==> config.mk <==
export PLATFORM = ihp-sg13g2
export DESIGN_NAME = johnson_decoder
export DESIGN_NICKNAME = d
export VERILOG_FILES = /design/src/rtl/johnson_pkg.sv /design/src/rtl/johnson_code_check.sv /design/src/rtl/johnson_decoder.sv
export SDC_FILE = /design/constraint.sdc
export NUM_CORES = 1
export LEC_CHECK = 0
export BUFFER_PORTS_ARGS = -buffer_cell sg13g2_buf_1
export CORE_MARGIN = 25
export CORE_UTILIZATION = 56
export CTS_CLUSTER_SIZE = 6
export DETAILED_ROUTE_END_ITERATION = 8
export PLACE_DENSITY = 0.81
export SLEW_MARGIN = 20
export SYNTH_ARGS = -nofsm -noshare
export SYNTH_HDL_FRONTEND = slang
export SYNTH_SLANG_ARGS = --single-unit
==> constraint.sdc <==
create_clock -name clk -period 1.5 [get_ports clk]
set_input_delay 0.15 -clock clk [delete_from_list [all_inputs] [get_ports clk]]
set_output_delay 0.15 -clock clk [all_outputs]
set_load 0.005 [all_outputs]
==> src/rtl/johnson_pkg.sv <==
// Shared Johnson-code helpers. The functions take a 32-bit container plus the live width n,
// so a single package serves every instance width.
package johnson_pkg;
  typedef enum logic {UNLOCKED = 1'b0, LOCKED = 1'b1} jstate_t;

  // Code for state index k: thermometer fill for 0..n, then the ones drain out from the bottom.
  function automatic logic [31:0] jc_code(input int k, input int n);
    logic [31:0] mask;
    mask = (32'd1 << n) - 32'd1;
    if (k <= n) return (32'd1 << k) - 32'd1;
    return mask & ~((32'd1 << (k - n)) - 32'd1);
  endfunction

  function automatic logic jc_is_legal(input logic [31:0] code, input int n);
    for (int k = 0; k < 2 * n; k++)
      if (code == jc_code(k, n)) return 1'b1;
    return 1'b0;
  endfunction

  function automatic int jc_to_idx(input logic [31:0] code, input int n);
    for (int k = 0; k < 2 * n; k++)
      if (code == jc_code(k, n)) return k;
    return 0;
  endfunction

  function automatic logic [31:0] jc_next(input logic [31:0] code, input int n);
    logic [31:0] mask;
    mask = (32'd1 << n) - 32'd1;
    return ((code << 1) | {31'd0, ~code[n-1]}) & mask;
  endfunction
endpackage

==> src/rtl/johnson_code_check.sv <==
// Combinational Johnson-code classifier: legality, state index and one-hot.
module johnson_code_check
  import johnson_pkg::*;
#(
  parameter int N  = 4,
  parameter int IW = $clog2(2 * N)
) (
  input  logic [N-1:0]   code,
  output logic           legal,
  output logic [IW-1:0]  idx,
  output logic [2*N-1:0] onehot
);
  always_comb begin
    legal  = jc_is_legal(32'(code), N);
    idx    = IW'(jc_to_idx(32'(code), N));
    onehot = '0;
    if (legal) onehot[idx] = 1'b1;
  end
endmodule

==> src/rtl/johnson_decoder.sv <==
// Johnson bus decoder and sequence monitor: registered index/one-hot, legality and
// step checking, lock FSM and a saturating error counter.
module johnson_decoder
  import johnson_pkg::*;
#(
  parameter int N          = 4,
  parameter int LOCK_CNT   = 3,
  parameter int ERR_W      = 8,
  parameter int ALLOW_HOLD = 0
) (
  input  logic                    clk,
  input  logic                    rst,
  input  logic [N-1:0]            code_in,
  input  logic                    code_valid,
  output logic                    valid_out,
  output logic [$clog2(2*N)-1:0]  idx,
  output logic [2*N-1:0]          onehot,
  output logic                    illegal_code,
  output logic                    seq_error,
  output logic                    wrap,
  output logic                    locked,
  output logic [ERR_W-1:0]        err_count
);
  localparam int S  = 2 * N;
  localparam int IW = $clog2(S);
  localparam logic [IW-1:0] LAST = IW'(S - 1);
  localparam logic [3:0]    LC   = 4'(LOCK_CNT);

  logic          c_legal;
  logic [IW-1:0] c_idx;
  logic [S-1:0]  c_oh;

  johnson_code_check #(.N(N), .IW(IW)) u_chk (
    .code   (code_in),
    .legal  (c_legal),
    .idx    (c_idx),
    .onehot (c_oh)
  );

  jstate_t       state;
  logic [3:0]    run;
  logic [IW-1:0] prev;
  logic          have_prev;

  logic [IW-1:0] succ;
  logic          step, hold;
  logic [3:0]    run_nxt;

  always_comb begin
    succ    = (prev == LAST) ? '0 : prev + 1'b1;
    step    = have_prev & c_legal & (c_idx == succ);
    hold    = have_prev & c_legal & (c_idx == prev) & (ALLOW_HOLD != 0);
    run_nxt = 4'd1;
    if (step)      run_nxt = (run >= LC) ? LC : run + 4'd1;
    else if (hold) run_nxt = run;
  end

  always_ff @(posedge clk) begin
    if (rst) begin
      valid_out    <= 1'b0;
      idx          <= '0;
      onehot       <= '0;
      illegal_code <= 1'b0;
      seq_error    <= 1'b0;
      wrap         <= 1'b0;
      locked       <= 1'b0;
      err_count    <= '0;
      state        <= UNLOCKED;
      run          <= '0;
      prev         <= '0;
      have_prev    <= 1'b0;
    end else begin
      valid_out    <= code_valid;
      illegal_code <= 1'b0;
      seq_error    <= 1'b0;
      wrap         <= 1'b0;
      if (code_valid) begin
        idx    <= c_idx;
        onehot <= c_oh;
        case (state)
          UNLOCKED: begin
            if (!c_legal) begin
              illegal_code <= 1'b1;
              run          <= '0;
              have_prev    <= 1'b0;
            end else begin
              run       <= run_nxt;
              prev      <= c_idx;
              have_prev <= 1'b1;
              if (run_nxt >= LC) begin
                state  <= LOCKED;
                locked <= 1'b1;
              end
            end
          end
          LOCKED: begin
            if (!c_legal) begin
              illegal_code <= 1'b1;
              if (err_count != '1) err_count <= err_count + 1'b1;
              state     <= UNLOCKED;
              locked    <= 1'b0;
              run       <= '0;
              have_prev <= 1'b0;
            end else if (step) begin
              wrap <= (prev == LAST) && (c_idx == '0);
              prev <= c_idx;
            end else if (!hold) begin
              // out of step: flag it, then trust the new sample as the reference
              seq_error <= 1'b1;
              if (err_count != '1) err_count <= err_count + 1'b1;
              prev <= c_idx;
            end
          end
          default: state <= UNLOCKED;
        endcase
      end
    end
  end
endmodule

---- Word-level counts from Yosys, hierarchy flattened ----
Index checks and enable logic that the tools add are counted.
W data, S select, Z words.
operators by class
  add/sub/neg operators ................... 3
  $lt $le $gt $ge ......................... 4
  equality and inequality tests ........... 14
  muxes and demuxes ....................... 131
  bitwise logic cells ..................... 6
  reductions and logical operators ........ 11
operators by type and width
  kind                   count
  $mux W1                97
  $mux W3                20
  $mux W8                4
  $eq A4 B4 Y1 const B   4
  $mux W4                4
  $add A8 B1 Y8 const B  1
  $ge A4 B2 Y1 const B   2
  $ne A2 B2 Y1 const B   4
  $ne A8 B8 Y1 const B   1
  $pmux W4 S2            1
  $pmux W1 S2            3
  $reduce_or A5 Y1       1
  $add A4 B1 Y4 const B  1
  $eq A4 B1 Y1 const B   1
  $eq A4 B2 Y1 const B   1
  $eq A4 B3 Y1 const B   1
  $logic_not A4 Y1       1
  $lt A3 B4 Y1 const B   1
  $not A1 Y1             4
  $reduce_and A2 Y1      2
  $reduce_and A4 Y1      1
  $reduce_or A4 Y1       1
  $add A3 B1 Y3 const B  1
  $demux W1 S3           1
  other kinds (9)        11
word-level totals
  bits in registers ....................... 33
  input bits .............................. 7
  output and inout bits ................... 24
  logic and storage cells ................. 181

---- Logic depth before layout (Yosys ltp) ----
Gate-level depths: netlist of the first run.
  word-level depth ........................ 38
  depth in mapped cells ................... 8
  depth with buffers taken out ............ 6

---- Cells and area by module ----
From an unflattened synthesis of the first run, not the netlist that was laid out.
second synthesis, totals
  cell total of the unflattened synthesis .. 189
  area total of the unflattened synthesis .. 2,981.1 µm²
by module, submodules not included
  module              times used  cells an instance  area each (µm²)  seq. area each (µm²)
  johnson_decoder     1           165                2,759.7          1,518.7
  johnson_code_check  1           24                 221.4            0.0

---- Least setup slack after synthesis of the first run ----
No wires, ideal clock.
  path type ............................... flip-flop to flip-flop
  from .................................... register err_count[2]
  to ...................................... register err_count[3]
  setup time .............................. 118 ps
  arrival ................................. 983 ps
  data required time ...................... 1,382 ps
  setup slack ............................. 399 ps
  cell stages (with the launch flop) ...... 7
  path buffers ............................ 0
  clock period less this slack ............ 1,101 ps
  path through ............................ dfrbpq_1 -> and4_1 -> and2_2 -> nand4_1 -> nand4_1 -> a21oi_2 -> mux2_1
between the ends
  longest elaborated chain between the ends .. 4
  elaborated cells between the ends (all ways) .. 5
  those cells by class .................... add/sub: 1; eq/ne: 1; mux: 3
RTL lines
  element                                        line                                           source
  start: declaration                             johnson_decoder.sv:22                          output logic [ERR_W-1:0] err_count
  start signal: assignment                       johnson_decoder.sv:99                          if (err_count != '1) err_count <= err_count + 1'b1;
  start signal: assignment                       johnson_decoder.sv:110                         if (err_count != '1) err_count <= err_count + 1'b1;
  $add A8 B1 Y8 or $ne A8 B8 Y1 (tied branches)  johnson_decoder.sv:99, johnson_decoder.sv:110
  $mux W8 (*)                                    johnson_decoder.sv:99, johnson_decoder.sv:110
  $mux W8                                        johnson_decoder.sv:104                         end else if (step) begin
  $mux W8 (*)                                    johnson_decoder.sv:97                          if (!c_legal) begin
Every way passes the cells marked *; elsewhere a longest branch is shown, timed or not. The select of a mux whose other input is x is not followed.
A chain may end at the register's enable or synchronous reset.

---- Worst setup path after layout of the first run ----
  from .................................... register prev[1]
  to ...................................... register err_count[1]
between the ends
  longest elaborated chain between the ends .. 6
  elaborated cells between the ends (all ways) .. 7
  those cells by class .................... add/sub: 1; eq/ne: 3; mux: 1; bitwise: 1; reduce/logical: 1
RTL lines
  element                                        line                    source
  start: declaration                             johnson_decoder.sv:42   logic [IW-1:0] prev;
  start signal: assignment                       johnson_decoder.sv:88   prev <= c_idx;
  start signal: assignment                       johnson_decoder.sv:106  prev <= c_idx;
  start signal: assignment                       johnson_decoder.sv:111  prev <= c_idx;
  $add A3 B1 Y3 or $eq A3 B3 Y1 (tied branches)  johnson_decoder.sv:50   succ = (prev == LAST) ? '0 : prev + 1'b1;
  $mux W3 (*)                                    johnson_decoder.sv:50
  $eq A3 B3 Y1 (*)                               johnson_decoder.sv:51   step = have_prev & c_legal & (c_idx == succ);
  $and A1 B1 Y1 (*)                              johnson_decoder.sv:51
  $ne A2 B2 Y1 (no line) (*)                     -
  $reduce_and A3 Y1 (no line) (*)                -
Every way passes the cells marked *; elsewhere a longest branch is shown, timed or not.

==> impl_results.md, run 1 <==
- Post-CTS sizing: 0
- Syn_area_per_cell: around 16 um^2
- Largest net degree at the start of global routing: 9
- Share of post-route cells with drive strength above 1: under 10%
- Hpwl dp: between 4000 and 5000 um
- Clk root buf: buf_4
- Clk Latency, worst-skew pair: 0.22 ns
- Seq/Total Area, Yosys: between 40% and 50%
- Critical path data required time: 1.60 ns
- I/O Buffers: 30
- CTS H-Tree Depth: 3
- Layout area overhead: 18.17%
- WL/cell: around 21 um
- ANT cells: 0
- Starting DRC count in detailed routing: between 70 and 80
- Reg2reg start: prev[1]
- # DRC: 0
- CTS Buffer Depth: 2
- Worst min-delay path class: input port to flip-flop
- CP startpoint: prev[1]
- Sink Count: 31
- Worst Setup EP: err_count[1]
- Final period util: 87.07%
- CP Launch Type: flip-flop
- Die width: 124.0 um
- Area of the multi-input gates: 1390 um^2
- GRT Total Usage: approximately 5.2%
- First-pass GRT wire length: approximately 9000 um
- TritonCTS clock tree: done
- Fmax: 765.6 MHz
- Initial antenna violation count: 0
- R2R setup slack: between 0.15 and 0.2 ns
- Tmin final: 1.306 ns
- Final Slew Violations: 0
- Hold-fix buffers, CTS: 0
- Crit end category: flip-flop
- Postcts setup bufs: 0
- Fill count: 282
- CP Data Arrival Time: ~1.4 ns
- Grt total ovfl: 0
- Clock-pin slew on the worst setup and hold paths: 0.04 ns
- Power per Cell Area: 458.3 nW/um^2
- Fin. Hold Viols: 0
- Vias/cell: 5.571
- Max-Cap Viols: 0
- Reg2Reg Depth: 6
- Max IR drop VDD: about 4.3 mV
- Reg-to-Reg End: err_count[1]
- Initial Util: between 50% and 60%
- Detailed Route WL: 5553 um
- Site Rows: 19
- Tap Count: 0
- Layout Cells excl Fill: between 200 and 300
- Final GP Congestion: about 0.51
- Die area: ~15000 um^2
- Setup TNS Final: 0 ns
- Leak pwr: 0.1132 uW
- Post-synthesis cell count: 192
- Crit path max fanout: 8
- DR vias: roughly 1.5k
- Nets@finish: between 200 and 300
- Least-Margin Pin Slew: 0.3114 ns
- Number of distinct library cells after synthesis: 31
- Die height: roughly 120 um
- Num ports: 31
- Ys Warns: 1
- CTS Buf Count: 9
- Setup Skew: about 0.0064 ns
- Seq cells post-synth: 31
- Placed cell count: ~260
- Status: completed
- Pins over their fanout limit: 0
- Detail Route Antenna Nets: 0
- Slew Limit Headroom: between 80% and 90%
- Setup violations, final: 0
- Worst setup path class: flip-flop to flip-flop
- Mapped Area: a little over 3000 um^2
- Vias in the first global route: between 1k and 1.5k
- Register area: approximately 1500 um^2
- RSZ-0062 raised after global routing: false
- Core area: approximately 5300 um^2
- Drt first pass iters: 4
==> how the worst min path moves through the flow <==
stage	startpoint	to	slack, ns	cells past startpoint
2_1_floorplan	rst	valid_out	0.22	1
3_3_place_gp	onehot[7]	onehot[7]	0.29	2
3_5_place_dp	onehot[7]	onehot[7]	0.30	2
4_1_cts	rst	err_count[6]	0.14	2
5_1_grt	rst	err_count[6]	0.14	2
6_report	rst	err_count[6]	0.14	2
==> registers in the layout (all words and copies together) (netlist names) <==
register      cells
err_count         8
have_prev         1
idx               3
illegal_code      1
locked            1
onehot            8
prev              3
run               2
seq_error         1
state             1
valid_out         1
wrap              1
==> synth_stat cells <==
library cell,number,area (um^2)
or4_1,1,14.52
xnor2_1,1,14.52
nor2b_2,3,38.10
o21ai_1,8,72.58
nor2b_1,8,72.58
or2_1,3,27.22
nor4_1,1,10.89
and4_1,3,43.55
and2_1,5,45.36
buf_8,3,70.76
nand4_1,6,65.32
nor2_1,18,130.6
and3_1,1,12.70
a221oi_1,3,43.55
mux2_1,5,90.72
nand2_1,21,152.4
buf_1,5,36.29
nand2b_1,4,36.29
inv_1,8,43.55
nand3b_1,1,12.70
nand2_2,1,10.89
and2_2,1,10.89
tiehi,1,7.258
a21oi_2,2,29.03
or3_1,1,12.70
nor4_2,1,21.77
nand3_1,17,154.2
nor3_1,4,36.29
a22oi_1,2,21.70
a21oi_1,23,208.7
dfrbpq_1,31,1519
==> metrics by stage <==
stage	power, uW	utilization (%)	setup WS (ns)	hold slack, ns	cell area (um^2)
2_1_floorplan	1237	-	0.3992	0.2180	3284
3_3_place_gp	1262	66.12	0.1138	0.2874	3487
3_5_place_dp	1264	66.12	0.05991	0.2953	3487
4_1_cts	1671	68.70	0.2037	0.1370	3623
5_1_grt	1721	68.70	0.08662	0.1350	3623
6_report	1660	68.70	0.1939	0.1433	3623
==> placed cells by master, fill, tap and decap left out, drive strengths merged, types with 4 or more instances in the layout <==
cell type,instances
buf,51
dfrbpq,31
tiehi,31
a21oi,25
nand2,22
nor2,18
nand3,17
nor2b,11
inv,9
o21ai,8
nand4,6
and2,6
mux2,5
nor3,4
nand2b,4
==> cell type report <==
class,instances,share of cell area (%)
inverters,8,1.202
repair buffers,42,8.563
tie cells,31,6.209
clock buffers,9,3.605
clock inverters,1,0.1502
multi-input cells,144,38.36
flip-flops and latches,31,41.91
==> layer usage <==
metal | track usage [%] | up-vias | wire, um | part of all wire (%)
Metal1 | - | 812 | - | -
Metal2 | 13.65 | 652 | 2990 | 54
Metal3 | 7.914 | 18 | 2485 | 45
Metal4 | 0 | 0 | 77 | 1.4
Metal5 | 0 | - | 0 | 0
==> cell families (layout without fill, tap and decap cells) <==
kind of cell,count (synthesis),count (layout),synth area share (%)
AOI/OAI and AO/OA,38,38,12.25
xor gates and xnor gates,1,1,0.4734
buffers and inverters,16,60,4.911
DFF,31,31,49.53
muxes,5,5,2.959
other,1,31,0.2367
and+or+nand+nor,100,100,29.65
==> critical path, cell delays in order, from the launching register on <==
cell      delay [ns]
dfrbpq_1        0.24
and2_1          0.10
a22oi_1         0.10
nand4_1         0.29
buf_2           0.18
a21oi_1         0.10
mux2_1          0.17
==> where the power goes <==
group	switching (uW)	internal, uW
clock network	185	221
logic	73.6	34.6
registers	7.93	1140
total	266	1390
Note: power is estimated with default switching activity, not from simulation.
==> run 2: changes to the inputs <==
--- a/config.mk
+++ b/config.mk
@@ -6,11 +6,10 @@
 export NUM_CORES = 1
 export LEC_CHECK = 0
 export BUFFER_PORTS_ARGS = -buffer_cell sg13g2_buf_1
-export CORE_MARGIN = 25
-export CORE_UTILIZATION = 56
+export CORE_UTILIZATION = 60
 export CTS_CLUSTER_SIZE = 6
 export DETAILED_ROUTE_END_ITERATION = 8
-export PLACE_DENSITY = 0.81
+export PLACE_DENSITY = 0.86
 export SLEW_MARGIN = 20
 export SYNTH_ARGS = -nofsm -noshare
 export SYNTH_HDL_FRONTEND = slang
==> constraint.sdc (replaced) <==
create_clock -name clk -period 1.6 [get_ports clk]
set_input_delay 0.16 -clock clk [delete_from_list [all_inputs] [get_ports clk]]
set_output_delay 0.16 -clock clk [all_outputs]
set_load 0.005 [all_outputs]
==> impl_results.md, run 2 (synthesis results as in run 1) <==
- Clk Latency, worst-skew pair: between 0.2 and 0.25 ns
- R2R setup slack: around 0.26 ns
- Area of the multi-input gates: between 1000 and 1500 um^2
- RSZ-0062 raised after global routing: false
- Site Rows: 18
- Hpwl dp: a little over 4000 um
- Hold Slack: about 0.16 ns
- Vias in the first global route: roughly 1.5k
- Sink Count: 31
- Setup Skew: around 0.0037 ns
- Share of post-route cells with drive strength above 1: between 6 and 7%
- Initial Util: between 60% and 70%
- Clk root buf: buf_4
- Grt total ovfl: 0
- Int Power: about 1300 uW
- Clock share of power: 24.4%
- Combinational share of power: about 6.3%
- ANT cells: 0
- Final period util: 83.85%
- Num ports: 31
- Setup violations, final: 0
- Crit end category: flip-flop
- Max-Cap Viols: 0
- Nets@finish: around 270
- Tmin final: approximately 1.3 ns
- DR vias: about 1.5k
- Critical path data required time: 1.68 ns
- Largest net degree at the start of global routing: 9
- Net Sw Frac: between 15 and 20%
- Final GP Congestion: 0.5004
- Setup TNS Final: 0 ns
- Status: completed
- Layout area overhead: 17.75%
- Detailed Route WL: around 5200 um
- Worst min-delay path class: input port to flip-flop
- Max IR drop VDD: about 4.6 mV
- Placed cell count: roughly 260
- Worst setup path class: flip-flop to flip-flop
- CP Data Arrival Time: between 1 and 1.5 ns
- # DRC: 0
- Most common cell after layout, fill and taps aside: buf_1
- GRT Total Usage: 7.007%
- Slew Limit Headroom: about nine tenths
- Final Slew Violations: 0
- I/O Buffers: 30
- Layout Cells excl Fill: 265
- Fmax: ~750 MHz
- Core area: around 4800 um^2
- Die width: approximately 110 um
- CP Launch Type: flip-flop
- Drt first pass iters: 4
- Fin. Hold Viols: 0
- Largest registers: err_count x8, onehot x8
- Least-Margin Pin Slew: about 0.27 ns
- Leak pwr: 0.09105 uW
- WL/cell: 19.63 um
- Clock-pin slew on the worst setup and hold paths: approximately 0.04 ns
- Most frequent cells in the layout: 41 x buf_1, 31 x dfrbpq_1, 31 x tiehi
- Register area: about 1500 um^2
- Fill count: 230
- Pins over their fanout limit: 0
- TritonCTS clock tree: done
- First-pass GRT wire length: about 8600 um
- Die area: approximately 11000 um^2
- Crit path max fanout: 8
- CTS H-Tree Depth: 3
- Tap Count: 0
- Postcts setup bufs: 0
- Initial antenna violation count: 0
- CTS Buf Count: 9
- Sequential Power Share: between 60 and 70%
- Vias/cell: 5.638
- Starting DRC count in detailed routing: around 140
- CTS Buffer Depth: 2
- Detail Route Antenna Nets: 0
- Post-CTS sizing: 0
- Switch Pwr: 246.3 uW
- Power per Cell Area: about 430 nW/um^2
- Die height: approximately 110 um
- Hold-fix buffers, CTS: 0
## run 2: changes by cell type in the layout (fill, tap and decap cells not counted), sizes merged
| cell | change |
|---|---|
| buf | -1 |
## run 2: cell type report
class,count,share of cell area (%)
clock buffers,9,3.618
clock inverters,1,0.1508
inverters,8,1.206
multi-input cells,144,38.49
flip-flops and latches,31,42.06
tie cells,31,6.231
repair buffers,41,8.241
## run 2: worst max-delay path: stages (launching register included)
cell and delay, ns:
dfrbpq_1 0.26, nand3_1 0.17, nand2b_1 0.08, xnor2_1 0.10, and3_1 0.15, buf_1 0.17
nand2_2 0.13, a221oi_1 0.15
## run 2: metrics by stage
stage | utilization, % | area (um^2) | worst slack [ns] | power (uW)
4_1_cts | 74.70 | 3611 | 0.2780 | 1562
5_1_grt | 74.70 | 3611 | 0.1473 | 1604
3_3_place_gp | 71.88 | 3475 | 0.1944 | 1180
2_1_floorplan | - | 3284 | 0.4992 | 1160
3_5_place_dp | 71.88 | 3475 | 0.1405 | 1182
6_report | 74.70 | 3611 | 0.2584 | 1552
## run 2: power by group through the flow
stage	clock network [uW]	registers [uW]	logic, uW
detailed placement	0	1090	95.9
global placement	0	1090	93.9
finish	379	1080	98.2
floorplan	0	1080	75.1
global route	418	1080	111
CTS	391	1070	96.1
## run 2: metal layers
metal	vias to the layer above	global-route usage [%]	wire length [um]	part of all wire, %
Metal5	-	0	0	0
Metal4	0	0.1303	207	4.0
Metal2	651	18.45	2835	54
Metal1	805	-	-	-
Metal3	38	10.44	2160	42
## run 2: final timing paths
check                           cells past startpoint            to       from
worst max-delay path                                7  err_count[5]    prev[1]
worst min-delay path                                2     valid_out        rst
worst max register to register                      7  err_count[5]    prev[1]
worst min register to register                      2     onehot[7]  onehot[7]
==> run 3: changes to the inputs <==
--- a/config.mk
+++ b/config.mk
@@ -6,10 +6,10 @@
 export NUM_CORES = 1
 export LEC_CHECK = 0
 export BUFFER_PORTS_ARGS = -buffer_cell sg13g2_buf_1
-export CORE_UTILIZATION = 60
+export CORE_UTILIZATION = 56
 export CTS_CLUSTER_SIZE = 6
 export DETAILED_ROUTE_END_ITERATION = 8
-export PLACE_DENSITY = 0.86
+export PLACE_DENSITY = 0.81
 export SLEW_MARGIN = 20
 export SYNTH_ARGS = -nofsm -noshare
 export SYNTH_HDL_FRONTEND = slang
==> constraint.sdc (replaced) <==
create_clock -name clk -period 1.31 [get_ports clk]
set_input_delay 0.131 -clock clk [delete_from_list [all_inputs] [get_ports clk]]
set_output_delay 0.131 -clock clk [all_outputs]
set_load 0.005 [all_outputs]
==> impl_results.md, run 3 (synthesis results as in run 1) <==
- WL/cell: about 20 um
- Fill count: between 200 and 300
- Hold Crit Start: rst
- Hpwl dp: ~4300 um
- Vias in the first global route: between 1.5k and 2k
- CTS Buf Count: 9
- Worst setup path class: flip-flop to flip-flop
- Final period util: 92.46%
- Slew Limit Headroom: between 90% and 100%
- Initial antenna violation count: 0
- Largest net degree at the start of global routing: 9
- Tmin final: 1.211 ns
- Setup TNS Final: 0 ns
- Die area: ~12000 um^2
- TritonCTS clock tree: done
- Most common cell after layout, fill and taps aside: buf_1
- Status: completed
- Max-Cap Viols: 0
- Num ports: 31
- Hold-fix buffers, CTS: 0
- Worst min-delay path class: input port to flip-flop
- Nets@finish: 285
- Clk root buf: buf_4
- Detail Route Antenna Nets: 0
- Clock-pin slew on the worst setup and hold paths: about 0.040 ns
- CTS H-Tree Depth: 3
- Area of the multi-input gates: 1390 um^2
- Critical path data required time: around 1.4 ns
- GR Util Metal2: a little under a fifth
- Register area: between 1500 and 2000 um^2
- Leak pwr: approximately 0.11 uW
- Crit end category: flip-flop
- Pre-CTS setup slack: between 0.02 and 0.025 ns
- R2R setup slack: between 0.09 and 0.1 ns
- ANT cells: 0
- Layout area overhead: 21.30%
- Postcts setup bufs: 0
- Most used routing layer: Metal2
- Grt total ovfl: 0
- GRT Total Usage: 6.777%
- Setup Skew: approximately 0.0066 ns
- CP Data Arrival Time: approximately 1.3 ns
- Clk Latency, worst-skew pair: between 0.2 and 0.25 ns
- Metal3 GRT Util: 9.952%
- WHS Endpoint: err_count[5]
- Final Slew Violations: 0
- Power per Cell Area: 515.4 nW/um^2
- Detailed Route WL: roughly 5400 um
- Reg2reg start: prev[0]
- Max IR drop VDD: 5.686 mV
- Starting DRC count in detailed routing: 72
- Most frequent cells in the layout: 50 x buf_1, 31 x tiehi, 30 x dfrbpq_1
- Fin. Hold Viols: 0
- Die width: 109.0 um
- Sink Count: 31
- Drt first pass iters: 4
- CP Launch Type: flip-flop
- Tap Count: 0
- Setup violations, final: 0
- # DRC: 0
- Reg2Reg Depth: 7
- Vias/cell: around 5.5
- Setup ws final: around 0.099 ns
- Hold Path Depth: 2
- Final GP Congestion: between 0.4 and 0.5
- RSZ-0062 raised after global routing: false
- Reg-to-Reg End: run[1]
- Least-Margin Pin Slew: roughly 0.24 ns
- Share of post-route cells with drive strength above 1: 7.581%
- DR vias: roughly 1.5k
- Largest registers: err_count x8, onehot x8
- I/O Buffers: 30
- Initial Util: about three fifths
- Pins over their fanout limit: 0
- Site Rows: 19
- Post-layout util: between 70% and 80%
- First-pass GRT wire length: approximately 9000 um
- Crit path max fanout: 7
- CTS Buffer Depth: 2
- Core area: between 5000 and 6000 um^2
- Fmax: slightly above 800 MHz
- Die height: 109.0 um
- Metal4 Use GR: 0%
run 3: worst max-delay path, stage by stage, from the launching register on:
cell	delay [ns]
dfrbpq_1	0.25
nand3_1	0.14
nand2b_1	0.07
xnor2_1	0.10
and3_1	0.18
buf_1	0.09
nand3_1	0.10
a221oi_1	0.14
run 3: how the worst max path moves through the flow:
stage | start | end | slack (ns)
2_1_floorplan | err_count[2] | err_count[3] | 0.21
3_3_place_gp | code_in[0] | err_count[2] | 0.06
4_1_cts | prev[1] | run[1] | 0.07
6_report | prev[0] | run[1] | 0.1
5_1_grt | prev[0] | run[1] | 0.01
3_5_place_dp | code_in[0] | run[1] | 0.02
run 3: cell type report:
cell class / instances / share of cell area [%]
clock buffers: 9 / 3.512
clock inverters: 1 / 0.1463
inverters: 8 / 1.171
multi-input cells: 144 / 37.37
flip-flops and latches: 31 / 40.88
tie cells: 31 / 6.049
repair buffers: 53 / 10.88
run 3: report_power, final:
group          internal [uW]  total (uW)  switching [uW]
clock network            253         472             219
logic                   46.6         131            84.4
registers               1300        1310            9.44
run 3: what timing repair did:
action / CTS / global route
hold endpoints to repair: 0 / 0
setup endpoints to repair: 0 / 2
resized for setup: 0 / 1
run 3: per-stage QoR:
step	cells	total power [uW]	hold WS (ns)	area, um^2
finish	277	1917	0.1048	3720
global route	277	1987	0.09436	3720
CTS	277	1928	0.09109	3718
detailed placement	267	1456	0.2873	3582
global placement	267	1453	0.2819	3582
floorplan	222	1416	0.1990	3284
run 3: metal layers:
| metal | part of all wire [%] | wire, um | vias up |
|---|---|---|---|
| Metal1 | - | - | 831 |
| Metal2 | 52 | 2819 | 666 |
| Metal3 | 45 | 2449 | 29 |
| Metal4 | 2.8 | 151 | 0 |
| Metal5 | 0 | 0 | - |
